File: src/rtl/fetch_unit.sv
// rtl/fetch_unit.sv - instruction fetch stage: sequential PC issue, response FIFO, branch redirect
module fetch_unit #(
    parameter logic [31:0] RESET_PC = 32'h0000_0000,
    parameter int          DEPTH    = 4
) (
    input  logic        clk,
    input  logic        reset,
    input  logic        stall,
    input  logic        br_taken,
    input  logic [31:0] br_target,
    output logic        imem_req,
    output logic [31:0] imem_addr,
    input  logic        imem_ready,
    input  logic        imem_rvalid,
    input  logic [31:0] imem_rdata,
    output logic [31:0] pc,
    output logic [31:0] inst,
    output logic        inst_valid
);
    localparam int             CW      = $clog2(DEPTH + 1);
    localparam int             PW      = $clog2(DEPTH);
    localparam logic [CW:0]    DEPTH_C = (CW + 1)'(DEPTH);
    localparam logic [31:0]    NOP     = 32'h0000_0013;

    logic [31:0]   fetch_pc;
    logic [31:0]   resp_pc;
    logic [31:0]   fifo_pc   [DEPTH];
    logic [31:0]   fifo_inst [DEPTH];
    logic [PW-1:0] rd_ptr;
    logic [PW-1:0] wr_ptr;
    logic [CW-1:0] count;
    logic [CW-1:0] outstanding;
    logic [CW-1:0] drop_cnt;
    logic [CW:0]   occupancy;
    logic [31:0]   br_pc;
    logic          accept;
    logic          resp;
    logic          push;
    logic          pop;

    // In-flight requests reserve FIFO slots, so the FIFO can never overflow.
    assign occupancy  = {1'b0, count} + {1'b0, outstanding};
    assign imem_req   = !reset && !br_taken && (occupancy < DEPTH_C);
    assign imem_addr  = fetch_pc;
    assign accept     = imem_req && imem_ready;
    assign resp       = imem_rvalid && (outstanding != '0);
    assign push       = resp && (drop_cnt == '0) && !br_taken;
    assign inst_valid = (count != '0);
    assign pop        = inst_valid && !stall && !br_taken;
    assign br_pc      = br_target & ~32'h0000_0003;

    always_ff @(posedge clk) begin
        if (reset) begin
            fetch_pc    <= RESET_PC;
            resp_pc     <= RESET_PC;
            count       <= '0;
            rd_ptr      <= '0;
            wr_ptr      <= '0;
            outstanding <= '0;
            drop_cnt    <= '0;
        end else begin
            outstanding <= outstanding + CW'(accept) - CW'(resp);
            if (br_taken) begin
                // Everything still in flight after this cycle belongs to the old path.
                fetch_pc <= br_pc;
                resp_pc  <= br_pc;
                count    <= '0;
                rd_ptr   <= '0;
                wr_ptr   <= '0;
                drop_cnt <= outstanding - CW'(resp);
            end else begin
                if (accept) begin
                    fetch_pc <= fetch_pc + 32'd4;
                end
                if (resp && (drop_cnt != '0)) begin
                    drop_cnt <= drop_cnt - CW'(1);
                end
                if (push) begin
                    resp_pc <= resp_pc + 32'd4;
                    wr_ptr  <= wr_ptr + PW'(1);
                end
                if (pop) begin
                    rd_ptr <= rd_ptr + PW'(1);
                end
                count <= count + CW'(push) - CW'(pop);
            end
        end
    end

    always_ff @(posedge clk) begin
        if (push) begin
            fifo_pc[wr_ptr]   <= resp_pc;
            fifo_inst[wr_ptr] <= imem_rdata;
        end
    end

    assign pc   = inst_valid ? fifo_pc[rd_ptr]   : 32'h0000_0000;
    assign inst = inst_valid ? fifo_inst[rd_ptr] : NOP;

endmodule

File: config.mk
export PLATFORM = ihp-sg13g2
export DESIGN_NAME = fetch_unit
export DESIGN_NICKNAME = d
export VERILOG_FILES = /design/src/rtl/fetch_unit.sv
export SDC_FILE = /design/constraint.sdc
export NUM_CORES = 1
export LEC_CHECK = 0
export ABC_AREA = 1
export BUFFER_PORTS_ARGS = -buffer_cell sg13g2_buf_2
export CAP_MARGIN = 20
export CORE_MARGIN = 25
export CORE_UTILIZATION = 42
export DETAILED_ROUTE_END_ITERATION = 16
export GPL_TIMING_DRIVEN = 0
export SYNTH_ARGS = -nofsm -noshare
export SYNTH_HDL_FRONTEND = slang
export SYNTH_SLANG_ARGS = --single-unit
File: constraint.sdc
create_clock -name clk -period 5 [get_ports clk]
set_input_delay 0.25 -clock clk [delete_from_list [all_inputs] [get_ports clk]]
set_output_delay 0.25 -clock clk [all_outputs]
set_load 0.005 [all_outputs]
# Yosys cells after proc, flatten, opt, wreduce, memory -nomap -nowiden
# Memory sizes are Yosys's and may differ from the RTL's. A register that Yosys moved wholly into a read port is not among the register bits.
# Cells that the tools add are included.
# W data, S select, Z words.
dict set report word_totals {
  register_bits 77
  latchBits 0
  ram_bits 256
  romBits 0
  out_inout_bits 98
  word_cells 57
  n_memories 2
}
dict set report classes {
  add_sub_neg 11
  n_mul 0
  div_mod_pow 0
  magnitude_cmp 1
  n_eq_ne 0
  shifts 0
  n_mux 14
  bitwise 0
  n_reduce_logical 20
}
# name depth word_bits rd rd_ports_with_merged_regs write_ports line
set memory_table {}
lappend memory_table {fifo_inst 4 32 1 1 1 28} ;# logic [31:0] fifo_inst [DEPTH];
lappend memory_table {fifo_pc 4 32 1 1 1 27} ;# logic [31:0] fifo_pc [DEPTH];
# operator count
set ops {}
lappend ops {{$mux W32} 6}
lappend ops {{$add A32 B3 Y32 const B} 2}
lappend ops {{$logic_and A1 B1 Y1} 9}
lappend ops {{$reduce_bool A3 Y1} 3}
lappend ops {{$sub A3 B1 Y3} 3}
lappend ops {{$mux W2} 4}
lappend ops {{$add A3 B1 Y3} 2}
lappend ops {{$mux W3} 2}
lappend ops {{$reduce_bool A2 Y1} 3}
lappend ops {{$add A2 B1 Y2 const B} 2}
lappend ops {{$add A3 B3 Y4} 1}
lappend ops {{$lt A4 B3 Y1 const B} 1}
lappend ops {{$logic_not A1 Y1} 3}
lappend ops {{$logic_not A3 Y1} 1}
lappend ops {{$sub A3 B1 Y3 const B} 1}
lappend ops {{$mux W1} 2}
lappend ops {{$reduce_or A2 Y1} 1}

# Depth between registers and ports, before layout
# Gate-level depths: netlist (run 1).
dict set report logic_depth {
  word_depth 6
  depth_mapped 16
}

# Worst setup path after synthesis (run 1)
# No wires, ideal clock.
dict set report synth_timing {
  kind {flip-flop to flip-flop}
  startpoint {reg fetch_pc[2], in the netlist imem_addr[2]}
  endpoint {reg fetch_pc[31], in the netlist imem_addr[31]}
  arrival_ns 2.199
  setup_slack_ns 2.676
  stages_incl_launch_ff 17
  path_buffers 0
  synth_period_minus_slack_ns 2.324
  cell_sequence {dfrbpq_1 > nand2_2 > nor3_2 > nand4_1 > nor3_2 > nand4_1 > nor3_2 > nand4_1 > nor3_2 > nand3_1 > nor3_2 > nand3_1 > nor3_2 > nand2_2 > nand2_1 > nand3_1 > a21oi_2}
}
dict set report synth_via {
  elab_chain_cells 3
}
# element line
set synth_rtl {}
lappend synth_rtl {{from (decl)} 25} ;# logic [31:0] fetch_pc;
lappend synth_rtl {{from (signal assigned)} 65} ;# fetch_pc <= br_pc;
lappend synth_rtl {{from (signal assigned)} 73} ;# fetch_pc <= fetch_pc + 32'd4;
lappend synth_rtl {{$add A32 B3 Y32} 73}
lappend synth_rtl {{$mux W32} 72} ;# if (accept) begin
lappend synth_rtl {{$mux W32} 63} ;# if (br_taken) begin
# No other way between the ends. The select of a mux whose other input is x is not followed.
# A chain may end at the register's enable or synchronous reset.

# Worst setup path after layout (run 1)
dict set report layout_timing {
  startpoint {reg outstanding[1]}
  endpoint {mem fifo_inst[3][22]}
}
dict set report layout_via {
  elab_chain_cells 6
}
# element line
set layout_rtl {}
lappend layout_rtl {{from (decl)} 32} ;# logic [CW-1:0] outstanding;
lappend layout_rtl {{from (signal assigned)} 62} ;# outstanding <= outstanding + CW'(accept) - CW'(resp);
lappend layout_rtl {{$reduce_bool A3 Y1} 46} ;# assign resp = imem_rvalid && (outstanding != '0);
lappend layout_rtl {{$logic_and A1 B1 Y1} 46}
lappend layout_rtl {{$logic_and A1 B1 Y1 (2 in series)} 47} ;# assign push = resp && (drop_cnt == '0) && !br_taken;
lappend layout_rtl {{$mux W1} 91} ;# if (push) begin
lappend layout_rtl {{$mux W1 (implied by the code)} 93} ;# fifo_inst[wr_ptr] <= imem_rdata;
lappend layout_rtl {{to (decl)} 28}
# No other way between the ends.

==> results_dict.tcl, run 1 <==
set metrics [dict create \
    gr-usage-metal2_pct 22.9 \
    cts_tree "built" \
    gp_congestion 0.522 \
    placement.io_buffers 159 \
    detail_route.wirelength.metal2_um 37600 \
    number_of_instances_resized_during_post_cts_repair 0 \
    synth_sequential_area_ratio_pct 54.7 \
    crit_fanout 8 \
    synth-xor-area-share_pct 0.502 \
    final_layout_size_suffix_gt1_share_pct 9.36 \
    totalWireLength_um 72900 \
    ctsLongestPathBuffers 3 \
    initial_core_util_pct 42.4 \
    finalNetCount 2640 \
    yosys.area_share.simple_pct 18.4 \
    dr.first_iter.drc_count 859 \
    cts.reportedPaths.clkPinSlew_ps 30 \
    route.metal3.wl_um 33000 \
    grt_pass1_wl_um 108000 \
    ctsHtreeMaxLevel 3 \
    avgRoutedWirePerCell_um 28.3 \
    drc 0 \
    worst_setup_path_endpoint "fifo_inst[3][22]" \
    clock-sinks 323 \
    post_cts_hold_buffer_count 0 \
    fin_crit_sh_pct 65.6 \
    synthMuxAreaShare_pct 0 \
    ctsRootBufferMaster "sg13g2_buf_8" \
    kind_of_critical_path "reg -> reg" \
    irDropWorstVdd_uv 4560 \
    cp.required_ps 5190 \
    timing.final.hold_violations 0 \
    yosysUniqueCellTypes 29 \
    total_leakage_power_nw 2190 \
    synth_compound_area_share_pct 19.1 \
    grt-ovfl-total 0 \
    syn_area_sq_um 28900 \
    class_of_the_tightest_hold_or_removal_check "in -> reg" \
    dp_hpwl_um 57100 \
    reg2reg_depth 17 \
    setup.worst_path.start_class "flop" \
    total_power_w 0.00714 \
    top_usage_layer "Metal2" \
    antennaDiodeCount 0 \
    post_synth_inst_count 1911 \
    syn_area_per_cell_sq_um 15.1 \
    unrepaired_setup_endpoints_after_global_routing "no" \
    timing.rr.start "outstanding[1]" \
    wl_metal4_um 2310 \
    grt_pass1_vias 15100 \
    number_of_buffers_inserted_during_clock_tree_synthesis 50 \
    routed-via-count 14700 \
    finClkSkew_ps 12.3 \
    layout-area-overhead-vs-synth_pct 24.7 \
    insertion_delay_ps 330 \
    r2r-end "fifo_inst[3][22]" \
    critical_path.endpoint_type "flop" \
    synth-seq-cells 323 \
    setup_tns_ps 0 \
    status "complete, no violations" \
    drv_fanout 0 \
    cts.repair_timing.setup_buffer_count 0 \
    worst_max_slew_pin_slew_ps 349 \
    cp-startpoint "outstanding[1]" \
    ff2ff_setup_slack_ps 1720 \
    max-cap-violations 0 \
    well_tap_count 0 \
    vias_per_cell 5.69 \
    most-common-layout-cells "sg13g2_dfrbpq_1 (323), sg13g2_tiehi (323), sg13g2_o21ai_1 (280)" \
    ant_nets 0 \
    finalMaxSlewViolations 0 \
    globalRouteTotalUtil_pct 9.55 \
    fp.dieArea_sq_um 97600 \
    placement_rows 69 \
    io-pin-count 168 \
    achievable-frequency_ghz 0.305 \
    core-area_sq_um 68200 \
    grt_start_max_net_pins 11 \
    grt_use_metal3_pct 15.6 \
    synthesis.yosys.warnings 1 \
    setup_viol 0 \
    slew_headroom_pct 86.1 \
    synth_comb_area_leader "compound AO/OA/AOI/OAI gates" \
    p_per_area_nw_per_um2 198 \
    drt_pre_antenna_iters 5 \
    grt_antenna_before_repair 0 \
    floorplan.die.height_um 312 \
    fin_crit_ps 3280 \
    die_w_um 312 \
    grtUsagemetal4_pct 0.422 \
    worstPathArrival_ps 3470 \
]
cells by family after synthesis:
family | Yosys count
other cells | 2
flops | 323
simple gates | 646
buf+inv | 335
compound gates | 595
xor+xnor | 10
worst min path at each step:
stage / start / to / slack, ps / cells past startpoint
2_1_floorplan: fifo_inst[0][10] / fifo_inst[0][10] / 270 / 2
3_3_place_gp: fifo_inst[1][24] / fifo_inst[1][24] / 280 / 2
3_5_place_dp: fifo_pc[1][13] / fifo_pc[1][13] / 280 / 2
4_1_cts: imem_rdata[4] / fifo_inst[3][4] / 110 / 3
5_1_grt: br_target[31] / resp_pc[31] / 100 / 3
6_report: br_target[31] / resp_pc[31] / 130 / 3
metal layers:
| metal | share of wire, % | vias to the layer above |
|---|---|---|
| Metal1 | - | 7576 |
| Metal2 | 52 | 6790 |
| Metal3 | 45 | 284 |
| Metal4 | 3.2 | 2 |
| Metal5 | 0.0055 | - |
stage by stage:
| stage | hold slack [ps] | worst slack, ps | utilization, % | cells | cell area, sq um |
|---|---|---|---|---|---|
| 6_report | 125 | 1720 | 52.8 | 2576 | 36000 |
| 4_1_cts | 107 | 1690 | 52.8 | 2575 | 36000 |
| 3_3_place_gp | 275 | 2180 | 48.0 | 2395 | 32700 |
| 5_1_grt | 103 | 1360 | 52.8 | 2576 | 36000 |
| 3_5_place_dp | 279 | 1710 | 49.2 | 2517 | 33600 |
| 2_1_floorplan | 266 | 2680 | - | 2236 | 31300 |
area by class of cell:
type / count / area (sq um)
plain buffers: 134 / 989
clock buffers: 58 / 2430
fillers: 3889 / 32200
inverters: 201 / 1110
multi-input cells: 1251 / 11000
flip-flops and latches: 323 / 15800
tie cells: 327 / 2370
repair buffers: 282 / 2340
where the power goes:
| group | total (W) | internal (W) | switching [W] |
|---|---|---|---|
| Combinational | 0.000728 | 0.000290 | 0.000438 |
| Sequential | 0.00406 | 0.00395 | 0.000109 |
| Clock | 0.00235 | 0.00155 | 0.000804 |
| Total | 0.00714 | 0.00579 | 0.00135 |
flip-flops by register name, indices dropped and copies added (netlist names), named ones only:
signal,cells
fifo_pc,120
fifo_inst,128
count,3
rd_ptr,2
drop_cnt,3
resp_pc,30
wr_ptr,2
imem_addr,30
outstanding,3
synth_stat cells:
master,number,area (sq um)
sg13g2_dfrbpq_1,323,15800
sg13g2_o21ai_1,280,2540
sg13g2_a21oi_1,272,2470
sg13g2_nand2_1,268,1950
sg13g2_inv_1,197,1070
sg13g2_buf_1,133,965
sg13g2_nand2b_1,125,1130
sg13g2_nand3_1,107,971
sg13g2_nor2_1,99,719
sg13g2_a22oi_1,32,347
sg13g2_nor3_1,12,109
sg13g2_nor3_2,12,196
sg13g2_xnor2_1,8,116
sg13g2_nand4_1,7,76.2
sg13g2_a221oi_1,6,87.1
sg13g2_and2_1,4,36.3
sg13g2_nand3b_1,4,50.8
sg13g2_a21o_1,3,38.1
sg13g2_inv_2,3,21.8
sg13g2_nand2_2,3,32.7
sg13g2_nor2b_1,3,27.2
sg13g2_a21oi_2,2,29.0
sg13g2_xor2_1,2,29.0
sg13g2_buf_8,1,23.6
sg13g2_inv_8,1,18.1
sg13g2_nand2b_2,1,14.5
sg13g2_or2_2,1,10.9
sg13g2_tiehi,1,7.26
sg13g2_tielo,1,7.26
worst max-delay path, stage by stage, from the launching register on:
cell and delay (ps):
sg13g2_dfrbpq_1 170, sg13g2_buf_1 140, sg13g2_nor2_1 90, sg13g2_a21oi_1 170, sg13g2_inv_1 110, sg13g2_nor2_1 280
sg13g2_inv_1 110, sg13g2_nor2_1 70, sg13g2_buf_1 130, sg13g2_buf_1 230, sg13g2_inv_1 200, sg13g2_nor3_1 110
sg13g2_buf_1 260, sg13g2_buf_1 210, sg13g2_buf_1 270, sg13g2_buf_1 210, sg13g2_buf_1 270, sg13g2_a21oi_1 120
(Power assumes the default switching activity.)
==> run 2: changes to the inputs <==
clock period = 3.35 ns   (was 5 ns; I/O delays follow)
==> run 2 against run 1 <==
Clock-buffer cell count stayed put. Utilization hardly changed. Largest cell class unchanged. Hold slack got worse by 79 ps. Routed wire length about the same. Cell area hardly changed. Power grew 49%. Global-route usage is the same. Setup slack worse by 1300 ps. Die area did not move. First-iteration DRC count is 8.3% lower.
==> results_dict.tcl, run 2 (synthesis results as in run 1) <==
set metrics [dict create \
    clock-sinks 323 \
    worst_max_slew_pin_slew_ps 357 \
    vias_per_cell 5.70 \
    setup.worst_path.start_class "flop" \
    floorplan.die.height_um 312 \
    finalNetCount 2640 \
    insertion_delay_ps 330 \
    grt_pass1_vias 15100 \
    top_usage_layer "Metal2" \
    setup_tns_ps 0 \
    number_of_standard_cells_in_the_final_layout_excluding_fillers 2576 \
    achievable-frequency_ghz 0.336 \
    regMostFlops "fifo_inst" \
    placedCellCount 2517 \
    unrepaired_setup_endpoints_after_global_routing "no" \
    detailedPlace.worstSlack_ps 57.3 \
    worstPathArrival_ps 3160 \
    total_leakage_power_nw 2190 \
    well_tap_count 0 \
    critPathBufInv 11 \
    status "complete, no violations" \
    kind_of_critical_path "reg -> reg" \
    grtUsagemetal4_pct 0.422 \
    fin_crit_sh_pct 88.8 \
    globalRouteTotalUtil_pct 9.55 \
    worstPathCellList "buf_1, nor2_1, a21oi_1, inv_1, nor2_2, inv_1, nor2_1, buf_1, buf_1, inv_1, nor3_1, buf_1, buf_1, buf_2, buf_1, buf_1, a21oi_1" \
    finClkSkew_ps 12.9 \
    grt-ovfl-total 0 \
    ctsLongestPathBuffers 3 \
    cts_tree "built" \
    cts.reportedPaths.clkPinSlew_ps 30 \
    reg2reg_depth 17 \
    grt_pass1_wl_um 108000 \
    fp.dieArea_sq_um 97600 \
    drc 0 \
    routed-via-count 14700 \
    ant_nets 0 \
    die_w_um 312 \
    finalMaxSlewViolations 0 \
    number_of_flip_flops_under_the_largest_register_name 128 \
    worst_path_most_repeated_cell "sg13g2_buf_1" \
    post_cts_hold_buffer_count 0 \
    cp_top_family "buffers and inverters" \
    layout-area-overhead-vs-synth_pct 24.7 \
    timing.final.hold_violations 0 \
    avgRoutedWirePerCell_um 28.3 \
    dr.first_iter.drc_count 788 \
    placement.io_buffers 159 \
    critPathSlowestCell "sg13g2_buf_1" \
    drt_pre_antenna_iters 7 \
    grt_use_metal3_pct 15.6 \
    slew_headroom_pct 85.8 \
    final_layout_size_suffix_gt1_share_pct 9.47 \
    initial_core_util_pct 42.4 \
    cp.required_ps 3530 \
    ctsRootBufferMaster "sg13g2_buf_8" \
    totalWireLength_um 72800 \
    most-common-layout-cells "sg13g2_dfrbpq_1 (323), sg13g2_tiehi (323), sg13g2_o21ai_1 (280)" \
    class_of_the_tightest_hold_or_removal_check "in -> reg" \
    irDropWorstVdd_uv 6810 \
    hp-start "br_target[31]" \
    placement_rows 69 \
    fin_crit_ps 2970 \
    critical_path.endpoint_type "flop" \
    timing.hold.worst_endpoint "resp_pc[31]" \
    gr-usage-metal2_pct 22.9 \
    drv_fanout 0 \
    crit_fanout 8 \
    hold_depth 3 \
    antennaDiodeCount 0 \
    number_of_buffers_inserted_during_clock_tree_synthesis 50 \
    largestRegisters "fifo_inst: 128 flops, fifo_pc: 120 flops" \
    timing.rr.start "outstanding[1]" \
    ctsHtreeMaxLevel 3 \
    grt_antenna_before_repair 0 \
    setup_viol 0 \
    p_per_area_nw_per_um2 296 \
    ff2ff_setup_slack_ps 380 \
    grt_start_max_net_pins 11 \
    gp_congestion 0.522 \
    r2r-end "fifo_inst[3][6]" \
    max-cap-violations 0 \
    io-pin-count 168 \
    dp_hpwl_um 57100 \
    critical-path-max-stage-delay_ps 270 \
    core-area_sq_um 68200 \
    final.setup.worst_slack_ps 375 \
]
run 2: changes by cell type in the layout (fill, tap and decap cells not counted):
cell / previous run / this run
sg13g2_nor2_1: 99 / 98
sg13g2_buf_1: 256 / 254
sg13g2_nor2_2: 0 / 1
sg13g2_buf_2: 159 / 161
run 2: how the worst max path moves through the flow:
stage	startpoint	to	depth (start not counted)
after CTS	outstanding[1]	fifo_inst[3][22]	17
after global routing	outstanding[1]	fifo_inst[3][6]	17
after detailed placement	outstanding[1]	fifo_inst[3][22]	17
after floorplan	imem_addr[2]	imem_addr[31]	16
final	outstanding[1]	fifo_inst[3][6]	17
after global placement	resp_pc[4]	resp_pc[31]	16
run 2: stage by stage:
step	total power, W	utilization [%]	hold slack [ps]	area (sq um)
2_1_floorplan	0.00679	-	266	31300
3_3_place_gp	0.00707	48.0	275	32700
3_5_place_dp	0.00717	49.2	279	33600
4_1_cts	0.0107	52.8	24.7	36000
5_1_grt	0.0110	52.8	20.2	36100
6_report	0.0107	52.8	46.8	36100
run 2: worst register-to-register path, stage by stage (launching register included):
cell and delay [ps]:
sg13g2_dfrbpq_1 170, sg13g2_buf_1 140, sg13g2_nor2_1 80, sg13g2_a21oi_1 170
sg13g2_inv_1 120, sg13g2_nor2_2 180, sg13g2_inv_1 90, sg13g2_nor2_1 60
sg13g2_buf_1 130, sg13g2_buf_1 230, sg13g2_inv_1 200, sg13g2_nor3_1 110
sg13g2_buf_1 270, sg13g2_buf_1 210, sg13g2_buf_2 190, sg13g2_buf_1 160
sg13g2_buf_1 230, sg13g2_a21oi_1 120
run 2: timing repair:
item / in CTS / in global routing
endpoints found under the setup margin: 0 / 40
endpoints found under the hold margin: 0 / 0
resized for setup: 0 / 3
setup buffers: 0 / 0
run 2: metal layers:
layer	share of wire (%)	up-vias	wire, um
Metal3	45	303	33000
Metal5	0.038	-	28
Metal2	51	6792	37500
Metal4	3.2	5	2370
Metal1	-	7577	-
run 2: final cells by class:
class | instances | area (sq um)
flip-flops and latches | 323 | 15800
inverters | 201 | 1110
plain buffers | 134 | 989
tie cells | 327 | 2370
repair buffers | 282 | 2340
fillers | 3889 | 32200
clock buffers | 58 | 2430
multi-input cells | 1251 | 11000
run 2: power breakdown:
part | total, W | switching, W | internal [W]
combinational | 0.00109 | 0.000655 | 0.000433
sequential | 0.00606 | 0.000163 | 0.00590
clock | 0.00351 | 0.00120 | 0.00231
total | 0.0107 | 0.00202 | 0.00864
==> run 3: changes to the inputs <==
--- a/config.mk
+++ b/config.mk
@@ -9,5 +9,4 @@
 export BUFFER_PORTS_ARGS = -buffer_cell sg13g2_buf_2
 export CAP_MARGIN = 20
-export CORE_MARGIN = 25
 export CORE_UTILIZATION = 42
 export DETAILED_ROUTE_END_ITERATION = 16
==> constraint.sdc (replaced) <==
create_clock -name clk -period 3.35 [get_ports clk]
set_input_delay 0.67 -clock clk [delete_from_list [all_inputs] [get_ports clk]]
set_output_delay 0.67 -clock clk [all_outputs]
set_load 0.005 [all_outputs]
==> run 3 against run 2 <==
Clock-buffer cell count unchanged. Critical path type is now in -> reg. Sequential power about the same. Routed wire length down 2.0%. Power down 0.15%. Largest power group unchanged. Utilization down 0.099 points. Critical endpoint is now imem_addr[28]. Setup slack worse by 64 ps. First-iteration DRC count down 11%. Maximum frequency down 2.1%. Sequential share of layout area about the same. Combinational power about the same. Global-route usage up 0.77 points. Largest cell class unchanged.
==> results_dict.tcl, run 3 (synthesis results as in run 1) <==
set metrics [dict create \
    critPathSlowestCell "sg13g2_nand2_1" \
    largestRegisters "fifo_inst: 128 flops, fifo_pc: 120 flops" \
    setup.worst_path.start_class "input pin" \
    worst_max_slew_pin_slew_ps 394 \
    initial_core_util_pct 42.3 \
    dp_hpwl_um 56000 \
    critical-path-max-stage-delay_ps 440 \
    timing.rr.start "resp_pc[4]" \
    grt_pass1_vias 14900 \
    cp.required_ps 3550 \
    achievable-frequency_ghz 0.329 \
    detail_route.wirelength.metal2_um 36900 \
    clock-sinks 323 \
    grt_pass1_wl_um 106000 \
    gp_congestion 0.521 \
    p_int_w 0.00864 \
    clockPowerShare_pct 32.9 \
    floorplan.die.height_um 297 \
    worstPathCellList "buf_1, buf_1, nor2_1, inv_1, nor3_1, nand2_1, inv_2, buf_1, nor2_1, buf_1, buf_1, a22oi_1, a21oi_1" \
    ctsLongestPathBuffers 3 \
    insertion_delay_ps 330 \
    globalRouteTotalUtil_pct 10.3 \
    placement.io_buffers 159 \
    fp.dieArea_sq_um 88400 \
    irDropWorstVdd_uv 6710 \
    sequentialPowerShare_pct 56.9 \
    setup_viol 0 \
    comb_power_share_pct 10.2 \
    ctsHtreeMaxLevel 3 \
    postPlaceCellArea_sq_um 33600 \
    detailedPlace.worstSlack_ps -218 \
    timing.hold.worst_endpoint "fifo_inst[0][9]" \
    cts_tree "built" \
    drv_fanout 0 \
    placement_rows 69 \
    final.setup.worst_slack_ps 311 \
    finalMaxSlewViolations 0 \
    grt_antenna_before_repair 0 \
    final_layout_size_suffix_gt1_share_pct 9.43 \
    vias_per_cell 5.72 \
    worst_path_most_repeated_cell "sg13g2_buf_1" \
    r2r-end "resp_pc[31]" \
    reg2reg_depth 16 \
    number_of_buffers_inserted_during_clock_tree_synthesis 50 \
    total_power_w 0.0106 \
    io-pin-count 168 \
    fin_crit_sh_pct 90.7 \
    worstPathArrival_ps 3240 \
    drc 0 \
    routed-via-count 14700 \
    cp_top_family "buffers and inverters" \
    hp-start "fifo_inst[0][9]" \
    ctsRootBufferMaster "sg13g2_buf_8" \
    route.metal3.wl_um 32200 \
    dr.first_iter.drc_count 705 \
    grt-ovfl-total 0 \
    finalNetCount 2640 \
    fin_area_sq_um 36100 \
    critical_path.endpoint_type "flop" \
    regMostFlops "fifo_inst" \
    grt_start_max_net_pins 11 \
    totalWireLength_um 71400 \
    core-area_sq_um 68400 \
    layout-area-overhead-vs-synth_pct 24.7 \
    power.net_switching_w 0.00200 \
    hold_depth 2 \
    fin_crit_ps 3040 \
    avgRoutedWirePerCell_um 27.7 \
    max-cap-violations 0 \
    ant_nets 0 \
    drt_pre_antenna_iters 5 \
    class_of_the_tightest_hold_or_removal_check "reg -> reg" \
    number_of_flip_flops_under_the_largest_register_name 128 \
    wl_metal4_um 2260 \
    status "complete, no violations" \
    timing.final.hold_violations 0 \
    most-common-layout-cells "sg13g2_dfrbpq_1 (323), sg13g2_tiehi (323), sg13g2_o21ai_1 (280)" \
    total_leakage_power_nw 2190 \
    slew_headroom_pct 84.3 \
    finClkSkew_ps 7.28 \
    p_per_area_nw_per_um2 295 \
    well_tap_count 0 \
    critPathBufInv 7 \
    antennaDiodeCount 0 \
    cts.repair_timing.setup_buffer_count 0 \
    switching_share_pct 18.8 \
    crit_fanout 8 \
    cts.reportedPaths.clkPinSlew_ps 30 \
    unrepaired_setup_endpoints_after_global_routing "no" \
    die_w_um 297 \
    ff2ff_setup_slack_ps 360 \
    kind_of_critical_path "in -> reg" \
]
run 3: cell types whose count changed in the layout (fill, tap and decap cells not counted):
cell	previous run	this run
sg13g2_buf_1	254	255
sg13g2_buf_2	161	160
run 3: cell type report:
cell class | count | area (sq um)
Clock buffer | 58 | 2430
Tie cell | 327 | 2370
Multi-Input combinational cell | 1251 | 11000
Fill cell | 3941 | 32300
Timing Repair Buffer | 282 | 2340
Buffer | 134 | 989
Sequential cell | 323 | 15800
Inverter | 201 | 1110
run 3: how the worst max path moves through the flow:
stage	startpoint	endpoint	slack (ps)	cells past startpoint
2_1_floorplan	imem_addr[2]	imem_addr[31]	1030	16
3_3_place_gp	imem_rvalid	fifo_inst[3][27]	240	14
3_5_place_dp	imem_rvalid	fifo_inst[3][30]	-220	17
4_1_cts	imem_rvalid	fifo_inst[3][30]	140	17
5_1_grt	resp_pc[4]	resp_pc[31]	70	16
6_report	br_taken	imem_addr[28]	310	13
run 3: tightest hold or removal path, cell delays in order (launching register included):
cell             delay [ps]
sg13g2_dfrbpq_1         170
sg13g2_nand2_1           40
sg13g2_o21ai_1           40
run 3: metal layers:
layer   vias to the layer above  GRT usage [%]  share of wire [%]
Metal1                     7571              -                  -
Metal2                     6834           25.2                 52
Metal3                      321           16.8                 45
Metal4                        6         0.0916                3.2
Metal5                        -              0              0.046
run 3: repair_timing:
item / 4_1_cts / 5_1_grt
hold buffers: 0 / 0
gates resized for setup: 0 / 2
setup endpoints to repair: 0 / 39
run 3: power groups by stage:
stage                     logic, W  registers, W  clock network, W
after global routing       0.00122       0.00609           0.00366
after floorplan           0.000737       0.00605                 0
after global placement    0.000991       0.00608                 0
after detailed placement   0.00106       0.00610                 0
after CTS                  0.00107       0.00606           0.00351
final                      0.00108       0.00606           0.00350
run 3: per-stage QoR:
stage | hold WS [ps] | cells | utilization (%) | setup TNS, ps
final | 283 | 2576 | 52.7 | 0
after detailed placement | 279 | 2517 | 49.2 | -5490
after global placement | 274 | 2395 | 47.9 | 0
after floorplan | 266 | 2236 | - | 0
after global routing | 297 | 2576 | 52.7 | 0
after CTS | 287 | 2575 | 52.7 | 0
